## src/rtl/stream_mux.sv

```systemverilog
// stream_mux: N-input, W-bit packet multiplexer with valid/ready handshakes.
// Grants one input for a whole packet (through its last beat). The grant
// comes either from a fixed select or from a round-robin search. The output
// stage is registered.
//
// Ports:
//   clock        rising-edge clock
//   reset_n      synchronous active-low reset
//   mode         0 = fixed select, 1 = round-robin
//   select       channel index used in fixed mode (out-of-range never grants)
//   in_data      channel i at [i*WIDTH +: WIDTH]
//   in_valid     per-channel beat valid
//   in_last      per-channel last beat of packet
//   in_ready     per-channel accept (combinational from out_ready)
//   out_data     registered data
//   out_valid    registered valid
//   out_last     registered last flag
//   out_channel  source channel of the current output beat
//   out_ready    downstream accept
//
// Constraints: NUM_INPUTS >= 2, SEL_W >= clog2(NUM_INPUTS).
module stream_mux #(
    parameter int unsigned WIDTH      = 8,
    parameter int unsigned NUM_INPUTS = 4,
    parameter int unsigned SEL_W      = 2
) (
    input  logic                        clock,
    input  logic                        reset_n,
    input  logic                        mode,
    input  logic [SEL_W-1:0]            select,
    input  logic [NUM_INPUTS*WIDTH-1:0] in_data,
    input  logic [NUM_INPUTS-1:0]       in_valid,
    input  logic [NUM_INPUTS-1:0]       in_last,
    output logic [NUM_INPUTS-1:0]       in_ready,
    output logic [WIDTH-1:0]            out_data,
    output logic                        out_valid,
    output logic                        out_last,
    output logic [SEL_W-1:0]            out_channel,
    input  logic                        out_ready
);

    typedef enum logic {
        IDLE   = 1'b0,
        LOCKED = 1'b1
    } state_t;

    state_t             state;
    logic [SEL_W-1:0]   grant;
    logic [SEL_W-1:0]   rr_ptr;

    logic               cand_found;
    logic [SEL_W-1:0]   cand_idx;
    logic               g_valid;
    logic               g_last;
    logic [WIDTH-1:0]   g_data;
    logic               out_free;
    logic               xfer;

    // Arbitration candidate. In round-robin mode the search runs from the
    // farthest offset down to rr_ptr+1, so the last hit is the nearest
    // valid channel after rr_ptr (the just-completed channel ranks last).
    always_comb begin
        cand_found = 1'b0;
        cand_idx   = '0;
        if (!mode) begin
            for (int unsigned i = 0; i < NUM_INPUTS; i++) begin
                if (select == SEL_W'(i) && in_valid[i]) begin
                    cand_found = 1'b1;
                    cand_idx   = SEL_W'(i);
                end
            end
        end else begin
            for (int unsigned k = NUM_INPUTS; k >= 1; k--) begin
                for (int unsigned i = 0; i < NUM_INPUTS; i++) begin
                    if (i == (32'(rr_ptr) + k) % NUM_INPUTS && in_valid[i]) begin
                        cand_found = 1'b1;
                        cand_idx   = SEL_W'(i);
                    end
                end
            end
        end
    end

    // Signals of the currently granted channel.
    always_comb begin
        g_valid = 1'b0;
        g_last  = 1'b0;
        g_data  = '0;
        for (int unsigned i = 0; i < NUM_INPUTS; i++) begin
            if (grant == SEL_W'(i)) begin
                g_valid = in_valid[i];
                g_last  = in_last[i];
                g_data  = in_data[i*WIDTH +: WIDTH];
            end
        end
    end

    // The output register can take a beat when empty or being popped.
    assign out_free = ~out_valid | out_ready;
    assign xfer     = (state == LOCKED) & g_valid & out_free;

    always_comb begin
        in_ready = '0;
        for (int unsigned i = 0; i < NUM_INPUTS; i++) begin
            in_ready[i] = (state == LOCKED) && (grant == SEL_W'(i)) && out_free;
        end
    end

    // FSM, round-robin pointer and output register.
    always_ff @(posedge clock) begin
        if (!reset_n) begin
            state       <= IDLE;
            grant       <= '0;
            rr_ptr      <= SEL_W'(NUM_INPUTS - 1);
            out_valid   <= 1'b0;
            out_data    <= '0;
            out_last    <= 1'b0;
            out_channel <= '0;
        end else begin
            case (state)
                IDLE: begin
                    if (cand_found) begin
                        grant <= cand_idx;
                        state <= LOCKED;
                    end
                end
                LOCKED: begin
                    if (xfer && g_last) begin
                        rr_ptr <= grant;
                        state  <= IDLE;
                    end
                end
            endcase

            if (xfer) begin
                out_data    <= g_data;
                out_last    <= g_last;
                out_channel <= grant;
                out_valid   <= 1'b1;
            end else if (out_ready) begin
                out_valid   <= 1'b0;
            end
        end
    end

endmodule

```

## config.mk

```make
export PLATFORM = asap7
export DESIGN_NAME = stream_mux
export DESIGN_NICKNAME = d
export VERILOG_FILES = /design/src/rtl/stream_mux.sv
export SDC_FILE = /design/constraint.sdc
export NUM_CORES = 1
export LEC_CHECK = 0
export ABC_AREA = 1
export BUFFER_PORTS_ARGS = -buffer_cell BUFx2_ASAP7_75t_R
export CORE_ASPECT_RATIO = 1.2
export CORE_MARGIN = 2
export CORE_UTILIZATION = 50
export CORNER = BC
export DETAILED_ROUTE_END_ITERATION = 10
export HOLD_SLACK_MARGIN = 3.0
export PLACE_DENSITY = 0.78
export SETUP_SLACK_MARGIN = 15.0
export SLEW_MARGIN = 20
export SYNTH_ARGS = -nofsm -noshare
export SYNTH_HDL_FRONTEND = slang
export SYNTH_SLANG_ARGS = --single-unit
```

## constraint.sdc

```tcl
# times in ps, capacitances in fF
create_clock -name clock -period 253 [get_ports clock]
set_input_delay 12.65 -clock clock [delete_from_list [all_inputs] [get_ports clock]]
set_output_delay 12.65 -clock clock [all_outputs]
set_load 10 [all_outputs]
```

==> metrics.md, run 1 <==
| Metric | Value |
|---|---|
| FF/Latch Area | `about 5.0 um^2` |
| MaxCap Viol Count | `0` |
| Hold Fails Final Rpt | `0` |
| Yosys top cell area share | `about 25%` |
| Worst min path class | `input port to flop` |
| Power Density | `roughly 15000 nW/um^2` |
| Wirelength per Cell | `roughly 1.8 um` |
| 1st-pass router iterations | `3` |
| Setup violators final | `0` |
| Fillers | `~210` |
| P_int | `roughly 0.23 mW` |
| Fmax | `~4500 MHz` |
| Sequential area share after synthesis | `25.4%` |
| Yosys top cell by area | `DFFHQNx1` |
| CP Class | `flop to flop` |
| Die Area | `approximately 110 um^2` |
| Final Util | `about 70%` |
| # DRC | `0` |
| Mapped Nets | `approximately 220` |
| Setup TNS | `0 ps` |
| Worst-Skew Late Latency | `between 30 and 40 ps` |
| Syn_area_per_cell | `~0.11 um^2` |
| Count of cell types in the netlist | `23` |
| GPL Wtd Cong | `between 0.5 and 0.6` |
| Global-route wire length before repair | `~830 um` |
| Total Routed Length | `roughly 520 um` |
| TritonCTS clock tree | `done` |
| Maximum vdd drop | `approximately 0.006 V` |
| Reg clk slew, reported paths | `21 ps` |
| Chip Width | `9.70 um` |
| WP data required | `approximately 280 ps` |
| Area of the multi-input gates | `roughly 13 um^2` |
| Worst EP arrival | `~250 ps` |
| Slew @ Worst Pin | `~60 ps` |
| NumNets Final | `between 200 and 300` |
| Vias per cell | `between 6 and 7` |
| CTS sink cnt | `17` |
| Post-route non-filler standard cell count | `290` |
| Register share of total power | `between 30% and 40%` |
| Iteration-0 DRC count of the detailed router | `18` |
| Clk network pwr share | `13.6%` |
| Dpl cells | `283` |
| Vias in the first global route | `1753` |
| Setup crit start kind | `flop` |
| Rows | `24` |
| N_diodes | `0` |
| Share of layout cells above drive strength 1 | `roughly 48%` |
| Post-CTS Resized | `0` |
| Relative slew slack | `81.2%` |
| Synth warnings | `1` |
| Crit path max fanout | `12` |
| CTS Buf Count | `3` |
| Syn Std Cell Area | `19.5 um^2` |
| Unrepaired setup endpoints after global routing | `no` |
| Prevailing post-synth register cell | `DFFHQNx1` |
| Minimum clock period | `between 200 and 250 ps` |
| Fin area | `~25 um^2` |
| H-Tree Depth | `1` |
| Area grow syn2layout | `30.4%` |
| Core Box Area | `36.4 um^2` |
| # IOs | `62` |
| Seq cells post-synth | `17` |
| Status | `finished clean` |
| Initial Utilization | `53.6%` |
| Gr usage total | `5.92%` |
| Lkg Pwr | `15.0 nW` |
| Psw | `0.154 mW` |
| Fraction of registers with async set/reset | `0%` |
| Clk buf depth | `2` |
| Hpwl dp | `450 um` |
| Routed Antenna Nets | `0` |
| Post-synthesis instance total | `around 180` |
| Tcrit/Tclk final | `between 80 and 90%` |
| Placed Instance Area | `around 25 um^2` |
| Setup crit end kind | `flop` |
| Clock root cell | `BUFx2` |
| Slew Viols, Final | `0` |
| Clock skew | `around 2.3 ps` |
| Overflow after GRT | `0` |
| Via Count | `around 1800` |
| Worst hold slack | `5.54 ps` |
| # port buffers | `between 60 and 70` |
| Gate power share | `between 50% and 60%` |
| DIE HEIGHT | `10.8 um` |
| Switch share | `about 40%` |
| Dominant cells by area after synthesis | `DFFHQNx1, OA21x2, AO21x1` |
| Largest net degree at the start of global routing | `13` |
-- cells by family after synthesis --
family / share of synthesized area [%]
flip-flops: 25.4
buffers and inverters: 10.4
AO/OA/AOI/OAI: 43.5
AND/OR/NAND/NOR: 20.7
-- critical path: stages, from the launching register on --
cell and delay, ps:
DFFHQNx1 64, NOR2x2 25, AND2x4 19, AO22x2 20, OA21x2 24, INVx1 33
OA21x2 25
-- layer usage --
layer	GRT usage [%]	up-vias	routed length [um]
M4	2.05	28	49
M3	11.5	109	227
M5	3.26	0	37
M1	-	733	-
M7	0	-	0
M2	12.1	933	209
M6	0	0	0
-- sequential cells by signal (all words and copies together) (netlist names) --
name,count
grant,2
out_channel,2
out_data,8
out_last,1
out_valid,1
rr_ptr,2
state,1
-- layout by cell type (no fill, tap or decap), drive strengths merged --
| cell | n |
|---|---|
| AO22 | 3 |
| AO21 | 24 |
| AOI221 | 1 |
| AND3 | 9 |
| AND2 | 10 |
| OA21 | 30 |
| AO221 | 7 |
| OA22 | 2 |
| NOR3 | 1 |
| NAND2 | 9 |
| AOI21 | 7 |
| DFFHQN | 17 |
| BUF | 70 |
| OAI21 | 5 |
| NOR2 | 15 |
| INV | 32 |
-- what timing repair did --
action / in CTS / in global routing
hold buffers: 3 / 0
endpoints found under the hold margin: 3 / 0
setup buffers: 0 / 0
-- through the flow --
| step | total power [mW] | setup WS, ps |
|---|---|---|
| final | 0.388 | 33.0 |
| after global routing | 0.399 | 23.8 |
| after CTS | 0.389 | 32.8 |
| after detailed placement | 0.339 | 29.9 |
| after global placement | 0.338 | 32.4 |
| after floorplan | 0.301 | 48.2 |
-- final cells by class --
type,count,area share (%)
multi-input combinational,123,49.2
sequential,17,19.5
timing repair buffer,66,19.0
inverter,32,5.62
tap,48,5.50
clock buffer,4,1.15
-- final timing paths --
kind | start | to | slack [ps] | depth (start not counted)
setup / recovery | grant[0]$_SDFFE_PN0P_ | out_data[0]$_SDFFE_PN0P_ | 33 | 6
hold / removal | select[1] | grant[0]$_SDFFE_PN0P_ | 6 | 5
setup reg to reg | grant[0]$_SDFFE_PN0P_ | out_data[0]$_SDFFE_PN0P_ | 33 | 6
hold reg to reg | out_channel[0]$_SDFFE_PN0P_ | out_channel[0]$_SDFFE_PN0P_ | 36 | 1
-- power by group through the flow --
stage / clock network, mW / logic, mW / registers (mW)
5_1_grt: 0.0557 / 0.211 / 0.133
6_report: 0.0528 / 0.203 / 0.132
2_1_floorplan: 0 / 0.170 / 0.131
3_3_place_gp: 0 / 0.202 / 0.136
3_5_place_dp: 0 / 0.202 / 0.136
4_1_cts: 0.0531 / 0.204 / 0.132
-- Yosys cell counts (2+ instances only) --
master	n
NAND2x1	9
BUFx3	3
NOR2x1	14
AND3x1	9
AO22x1	2
AND2x2	9
OAI21x1	5
AO21x1	24
INVx2	2
INVx1	30
AOI21x1	7
OA22x2	2
DFFHQNx1	17
AO221x1	7
OA21x2	30
No activity file was read; power rests on OpenSTA's default activity.
==> run 2: changes to the inputs <==
Settings changed: CELL_PAD_IN_SITES_DETAIL_PLACEMENT set to 1, CELL_PAD_IN_SITES_GLOBAL_PLACEMENT set to 2, CORE_UTILIZATION 50 to 28, PLACE_DENSITY 0.78 to 0.76.
==> run 2 against run 1 <==
Effect of this change: non-clock buffer count grew 1; via count is 0.61% lower; first-iteration DRC count up 5.6%; worst hold slack got worse by 0.73 ps; global-route usage fell by 1.0 points; final area is 2.4% higher; sequential power hardly changed.
==> metrics.md, run 2 (same netlist as run 1, synthesis figures left out) <==
| Metric | Value |
|---|---|
| Status | `finished clean` |
| Flop2flop setup slack | `28 ps (-5 ps)` |
| Power Density | `15100 nW/um^2 (-1.0%)` |
| H-Tree Depth | `1 (unchanged)` |
| MaxCap Viol Count | `0 (unchanged)` |
| Clock skew | `2.07 ps (-0.184 ps)` |
| Commonest cells after routing, fill and taps aside | `BUFx2, INVx1, OA21x2` |
| Hold path depth | `5 (unchanged)` |
| Reg clk slew, reported paths | `24 ps (+3 ps)` |
| DIE HEIGHT | `13.1 um (+21%)` |
| Total Routed Length | `606 um (+16%)` |
| Vias in the first global route | `1894 (+8.0%)` |
| Global-route wire length before repair | `967 um (+16%)` |
| # port buffers | `61 (unchanged)` |
| Cells on worst reg2reg path | `6 (unchanged)` |
| P_int | `0.234 mW (+0.40%)` |
| Crit path capture | `out_data[4]$_SDFFE_PN0P_` |
| M3 Usage GRT | `9.62% (-1.8 points)` |
| Final Util | `38.7% (-31 points)` |
| Largest register by flop count | `out_data` |
| Iteration-0 DRC count of the detailed router | `19 (+1)` |
| Vias per cell | `5.80 (-6.7%)` |
| Share of layout cells above drive strength 1 | `48.1% (+0.21 points)` |
| Largest net degree at the start of global routing | `13 (unchanged)` |
| Fmax | `4440 MHz (-2.4%)` |
| Worst EP arrival | `252 ps (+7 ps)` |
| Maximum vdd drop | `0.00204 V (-66%)` |
| Hpwl dp | `507 um (+13%)` |
| Area grow syn2layout | `33.6%` |
| 1st-pass router iterations | `2 (-1)` |
| TritonCTS clock tree | `done` |
| Wirelength per Cell | `1.96 um (+8.7%)` |
| M4 Resource Use GR | `0.991% (-1.1 points)` |
| Setup crit end kind | `flop` |
| Post-CTS setup buffer count | `0 (unchanged)` |
| Crit path max fanout | `12 (unchanged)` |
| Lkg Pwr | `15.1 nW (+0.82%)` |
| Rows | `33 (+38%)` |
| CTS Buf Count | `3 (unchanged)` |
| CP dominant cell by count | `OA21x2` |
| Overflow after GRT | `0 (unchanged)` |
| CP Class | `flop to flop` |
| Core Box Area | `67.4 um^2 (+85%)` |
| NumNets Final | `290 (+0.35%)` |
| Slew Viols, Final | `0 (unchanged)` |
| Setup violators final | `0 (unchanged)` |
| Max reg flops | `8 (unchanged)` |
| Via Count | `1792 (-0.61%)` |
| Gr usage total | `4.90% (-1.0 points)` |
| Slowest cell delay on critical path | `65 ps (about the same)` |
| Register share of total power | `33.7% (-0.4 points)` |
| Relative slew slack | `80.6% (-0.57 points)` |
| # IOs | `62 (unchanged)` |
| Clock root cell | `BUFx2` |
| Setup crit start | `grant[0]$_SDFFE_PN0P_` |
| Setup crit start kind | `flop` |
| Chip Width | `11.6 um (+20%)` |
| Worst min path class | `input port to flop` |
| Unrepaired setup endpoints after global routing | `no` |
| CP max stage cell | `DFFHQNx1` |
| # DRC | `0 (unchanged)` |
| Crit path cell chain | `NOR2x2 > AND2x4 > AO22x2 > OA21x2 > INVx1 > OA21x2` |
| N_diodes | `0 (unchanged)` |
| Initial Utilization | `29.0% (-25 points)` |
| FF-to-FF Start | `grant[0]$_SDFFE_PN0P_` |
| Setup TNS | `0 ps (unchanged)` |
| Worst-Skew Late Latency | `33 ps (about the same)` |
| Gate power share | `52.1% (-0.2 points)` |
| Routed Antenna Nets | `0 (unchanged)` |
| Tcrit/Tclk final | `89.1% (+2.1 points)` |
| GPL Wtd Cong | `0.534 (+1.2%)` |
| WP data required | `280 ps (about the same)` |
| CTS sink cnt | `17 (unchanged)` |
| Minimum clock period | `225 ps (+5.44 ps)` |
| R2r endpoint | `out_data[4]$_SDFFE_PN0P_` |
| Clk buf depth | `2 (unchanged)` |
| Die Area | `153 um^2 (+45%)` |
| Commonest non-fill, non-tap cell in the layout | `BUFx2` |
| M2 GRT Util | `9.95% (-2.1 points)` |
| Psw | `0.159 mW (+2.8%)` |
| Slew @ Worst Pin | `62.0 ps (+1.83 ps)` |
| Busiest metal layer after global routing | `M2` |
| Clk network pwr share | `14.2% (+0.6 points)` |
| Switch share | `40.4% (+0.57 points)` |
| Hold Fails Final Rpt | `0 (unchanged)` |
run 2: cell count changes in the layout (fill, tap and decap cells not counted), sizes merged:
cell / delta
BUF: +1
run 2: metrics by stage:
step / cells / worst slack [ps] / area (um^2) / power (mW) / hold WS [ps]
after floorplan: 178 / 48.2 / 19.5 / 0.301 / 16.5
after global placement: 302 / 26.8 / 25.5 / 0.342 / 31.8
after detailed placement: 302 / 23.8 / 25.5 / 0.342 / 32.2
after CTS: 308 / 26.1 / 26.0 / 0.394 / 3.09
after global routing: 309 / 17.4 / 26.1 / 0.408 / 4.54
final: 309 / 27.6 / 26.1 / 0.393 / 4.80
run 2: final cells by class:
cell class	count	area (um^2)
Inverter	32	1.43
Timing Repair Buffer	67	4.93
Multi-Input combinational cell	123	12.5
Fill cell	483	41.3
Sequential cell	17	4.96
Tap cell	66	1.92
Clock buffer	4	0.292
run 2: worst max-delay path, delay by kind of cell (launching register included):
| family | cells | cell delay (ps) |
|---|---|---|
| flops | 1 | 65 |
| compound gates | 3 | 71 |
| simple gates | 2 | 44 |
| buf+inv | 1 | 36 |
run 2: timing repair:
| item | CTS | global route |
|---|---|---|
| endpoints found under the hold margin | 2 | 1 |
| hold buffers | 2 | 1 |
| resized for setup | 0 | 0 |
run 2: worst min path at each step:
stage / from / end / slack (ps)
finish: select[1] / grant[0]$_SDFFE_PN0P_ / 5
floorplan: mode / grant[1]$_SDFFE_PN0P_ / 17
CTS: reset_n / out_valid$_SDFFE_PN0P_ / 3
global route: in_data[5] / out_data[5]$_SDFFE_PN0P_ / 5
global placement: mode / grant[1]$_SDFFE_PN0P_ / 32
detailed placement: mode / grant[1]$_SDFFE_PN0P_ / 32
run 2: power groups by stage:
stage	Clock, mW	Combinational (mW)	Sequential [mW]
after global placement	0	0.206	0.137
after global routing	0.0592	0.215	0.133
final	0.0559	0.205	0.132
after floorplan	0	0.170	0.131
after detailed placement	0	0.206	0.137
after CTS	0.0553	0.207	0.133
run 2: routing by layer:
layer	share of wire (%)	wire length (um)
M2	39	236
M6	0	0
M7	0	0
M5	10	61
M4	5.8	35
M3	45	273
==> run 3: changes to the inputs <==
Settings changed: CORE_ASPECT_RATIO 1.2 to not set.
==> run 3 against run 2 <==
Effect of this change: power down 0.32%; combinational power about the same; worst setup slack better by 10 ps; critical endpoint unchanged; largest power group unchanged.
==> metrics.md, run 3 (same netlist as run 1, synthesis figures left out) <==
| Metric | Value |
|---|---|
| Status | `finished clean` |
| Worst-Skew Late Latency | `33 ps (about the same)` |
| Dpl cells | `296 (-2.0%)` |
| Fillers | `465 (-3.7%)` |
| Initial Utilization | `29.2% (+0.19 points)` |
| Worst hold slack | `5.85 ps (+1.05 ps)` |
| Tcrit/Tclk final | `85.0% (-4.1 points)` |
| Final Util | `38.7% (about the same)` |
| CTS sink cnt | `17 (unchanged)` |
| N_diodes | `0 (unchanged)` |
| Relative slew slack | `81.1% (+0.51 points)` |
| Area of the multi-input gates | `12.5 um^2 (unchanged)` |
| Share of layout cells above drive strength 1 | `48.6% (+0.41 points)` |
| Setup violators final | `0 (unchanged)` |
| Commonest non-fill, non-tap cell in the layout | `BUFx2` |
| Cells on worst reg2reg path | `6 (unchanged)` |
| Iteration-0 DRC count of the detailed router | `21 (+2)` |
| FF-to-FF Start | `grant[0]$_SDFFE_PN0P_` |
| Post-route non-filler standard cell count | `303 (-1.9%)` |
| Clk buf depth | `2 (unchanged)` |
| Lkg Pwr | `15.1 nW (about the same)` |
| Global-route wire length before repair | `934 um (-3.4%)` |
| Largest register by flop count | `out_data` |
| Clock skew | `1.53 ps (-0.541 ps)` |
| WHS Endpoint | `out_data[5]$_SDFFE_PN0P_` |
| Setup crit start kind | `flop` |
| Chip Width | `12.3 um (+6.3%)` |
| Hold path depth | `3 (-2)` |
| # IOs | `62 (unchanged)` |
| Total Routed Length | `603 um (-0.50%)` |
| Area grow syn2layout | `32.7%` |
| Clock root cell | `BUFx2` |
| Die Area | `152 um^2 (-0.19%)` |
| Unrepaired setup endpoints after global routing | `no` |
| DIE HEIGHT | `12.3 um (-6.1%)` |
| Crit path max fanout | `12 (unchanged)` |
| Reg clk slew, reported paths | `24 ps (about the same)` |
| Power Density | `15100 nW/um^2 (+0.30%)` |
| TritonCTS clock tree | `done` |
| MaxCap Viol Count | `0 (unchanged)` |
| CTS Buf Count | `3 (unchanged)` |
| Worst min path class | `input port to flop` |
| Minimum clock period | `215 ps (-10.4 ps)` |
| Routed Antenna Nets | `0 (unchanged)` |
| Hold Fails Final Rpt | `0 (unchanged)` |
| FF/Latch Area | `4.97 um^2 (+0.29%)` |
| Largest net degree at the start of global routing | `13 (unchanged)` |
| Gr usage total | `4.79% (-0.11 points)` |
| Slew Viols, Final | `0 (unchanged)` |
| Wirelength per Cell | `1.99 um (+1.5%)` |
| H-Tree Depth | `1 (unchanged)` |
| # DRC | `0 (unchanged)` |
| CP Class | `flop to flop` |
| 1st-pass router iterations | `4 (+2)` |
| Fmax | `4650 MHz (+4.8%)` |
| Hpwl dp | `507 um (+0.12%)` |
| Post-CTS setup buffer count | `0 (unchanged)` |
| PnR Total Power | `0.392 mW (-0.32%)` |
| Max reg flops | `8 (unchanged)` |
| Vias in the first global route | `1838 (-3.0%)` |
| Core Box Area | `66.9 um^2 (-0.65%)` |
| Setup TNS | `0 ps (unchanged)` |
| # port buffers | `61 (unchanged)` |
| Worst EP arrival | `242 ps (-10 ps)` |
| Slew @ Worst Pin | `60.4 ps (-1.62 ps)` |
| Overflow after GRT | `0 (unchanged)` |
| Hold_sp | `in_data[5]` |
| R2r endpoint | `out_data[4]$_SDFFE_PN0P_` |
| Vias per cell | `5.78 (-0.35%)` |
| Maximum vdd drop | `0.00215 V (+5.3%)` |
| NumNets Final | `290 (unchanged)` |
| Setup crit end kind | `flop` |
| Commonest cells after routing, fill and taps aside | `BUFx2, INVx1, OA21x2` |
| Flop2flop setup slack | `38 ps (+10 ps)` |
| Rows | `30 (-9.1%)` |
| GPL Wtd Cong | `0.531 (-0.62%)` |
| Via Count | `1751 (-2.3%)` |
| WP data required | `280 ps (about the same)` |
run 3: cell count changes in the layout (fill, tap and decap cells not counted):
cell and delta:
DFFHQNx1 -1, DFFHQNx2 +1
run 3: area by class of cell:
cell class,instances,share of cell area [%]
Inverter,32,5.52
Tap cell,60,6.76
Sequential cell,17,19.2
Timing Repair Buffer,67,19.0
Multi-Input combinational cell,123,48.4
Clock buffer,4,1.13
run 3: repair_timing:
item | CTS | global route
gates resized for setup | 0 | 1
endpoints found under the setup margin | 0 | 3
hold endpoints to repair | 2 | 1
hold buffers | 2 | 1
run 3: power by group:
part | total, mW | internal (mW) | switching, mW | leakage, nW
Combinational | 0.204 | 0.0915 | 0.113 | 12.2
Clock | 0.0548 | 0.0212 | 0.0336 | 0.174
Sequential | 0.132 | 0.122 | 0.0108 | 2.73
Total | 0.392 | 0.234 | 0.157 | 15.1
run 3: worst max path at each step:
stage,cells past startpoint,startpoint,endpoint,slack (ps)
after global routing,6,grant[0]$_SDFFE_PN0P_,out_data[0]$_SDFFE_PN0P_,26
final,6,grant[0]$_SDFFE_PN0P_,out_data[4]$_SDFFE_PN0P_,38
after CTS,6,grant[0]$_SDFFE_PN0P_,out_data[4]$_SDFFE_PN0P_,25
after detailed placement,6,grant[0]$_SDFFE_PN0P_,out_data[1]$_SDFFE_PN0P_,23
after floorplan,8,grant[1]$_SDFFE_PN0P_,out_data[0]$_SDFFE_PN0P_,48
after global placement,6,grant[0]$_SDFFE_PN0P_,out_data[0]$_SDFFE_PN0P_,27
run 3: stage by stage:
stage / worst slack [ps] / area [um^2]
final: 37.9 / 25.9
after global placement: 26.9 / 25.4
after CTS: 25.3 / 25.8
after global routing: 26.0 / 25.9
after detailed placement: 23.0 / 25.4
after floorplan: 48.2 / 19.5
run 3: critical path, stage by stage (launching register included):
cell and delay (ps):
DFFHQNx2 59, NOR2x2 22, AND2x4 18, AO22x2 20, OA21x2 25, INVx1 36, OA21x2 26
run 3: layer usage:
| layer | routed length, um | global-route usage [%] |
|---|---|---|
| M5 | 60 | 2.78 |
| M7 | 0 | 0 |
| M4 | 36 | 1.29 |
| M3 | 261 | 8.90 |
| M2 | 243 | 10.5 |
| M6 | 0 | 0 |
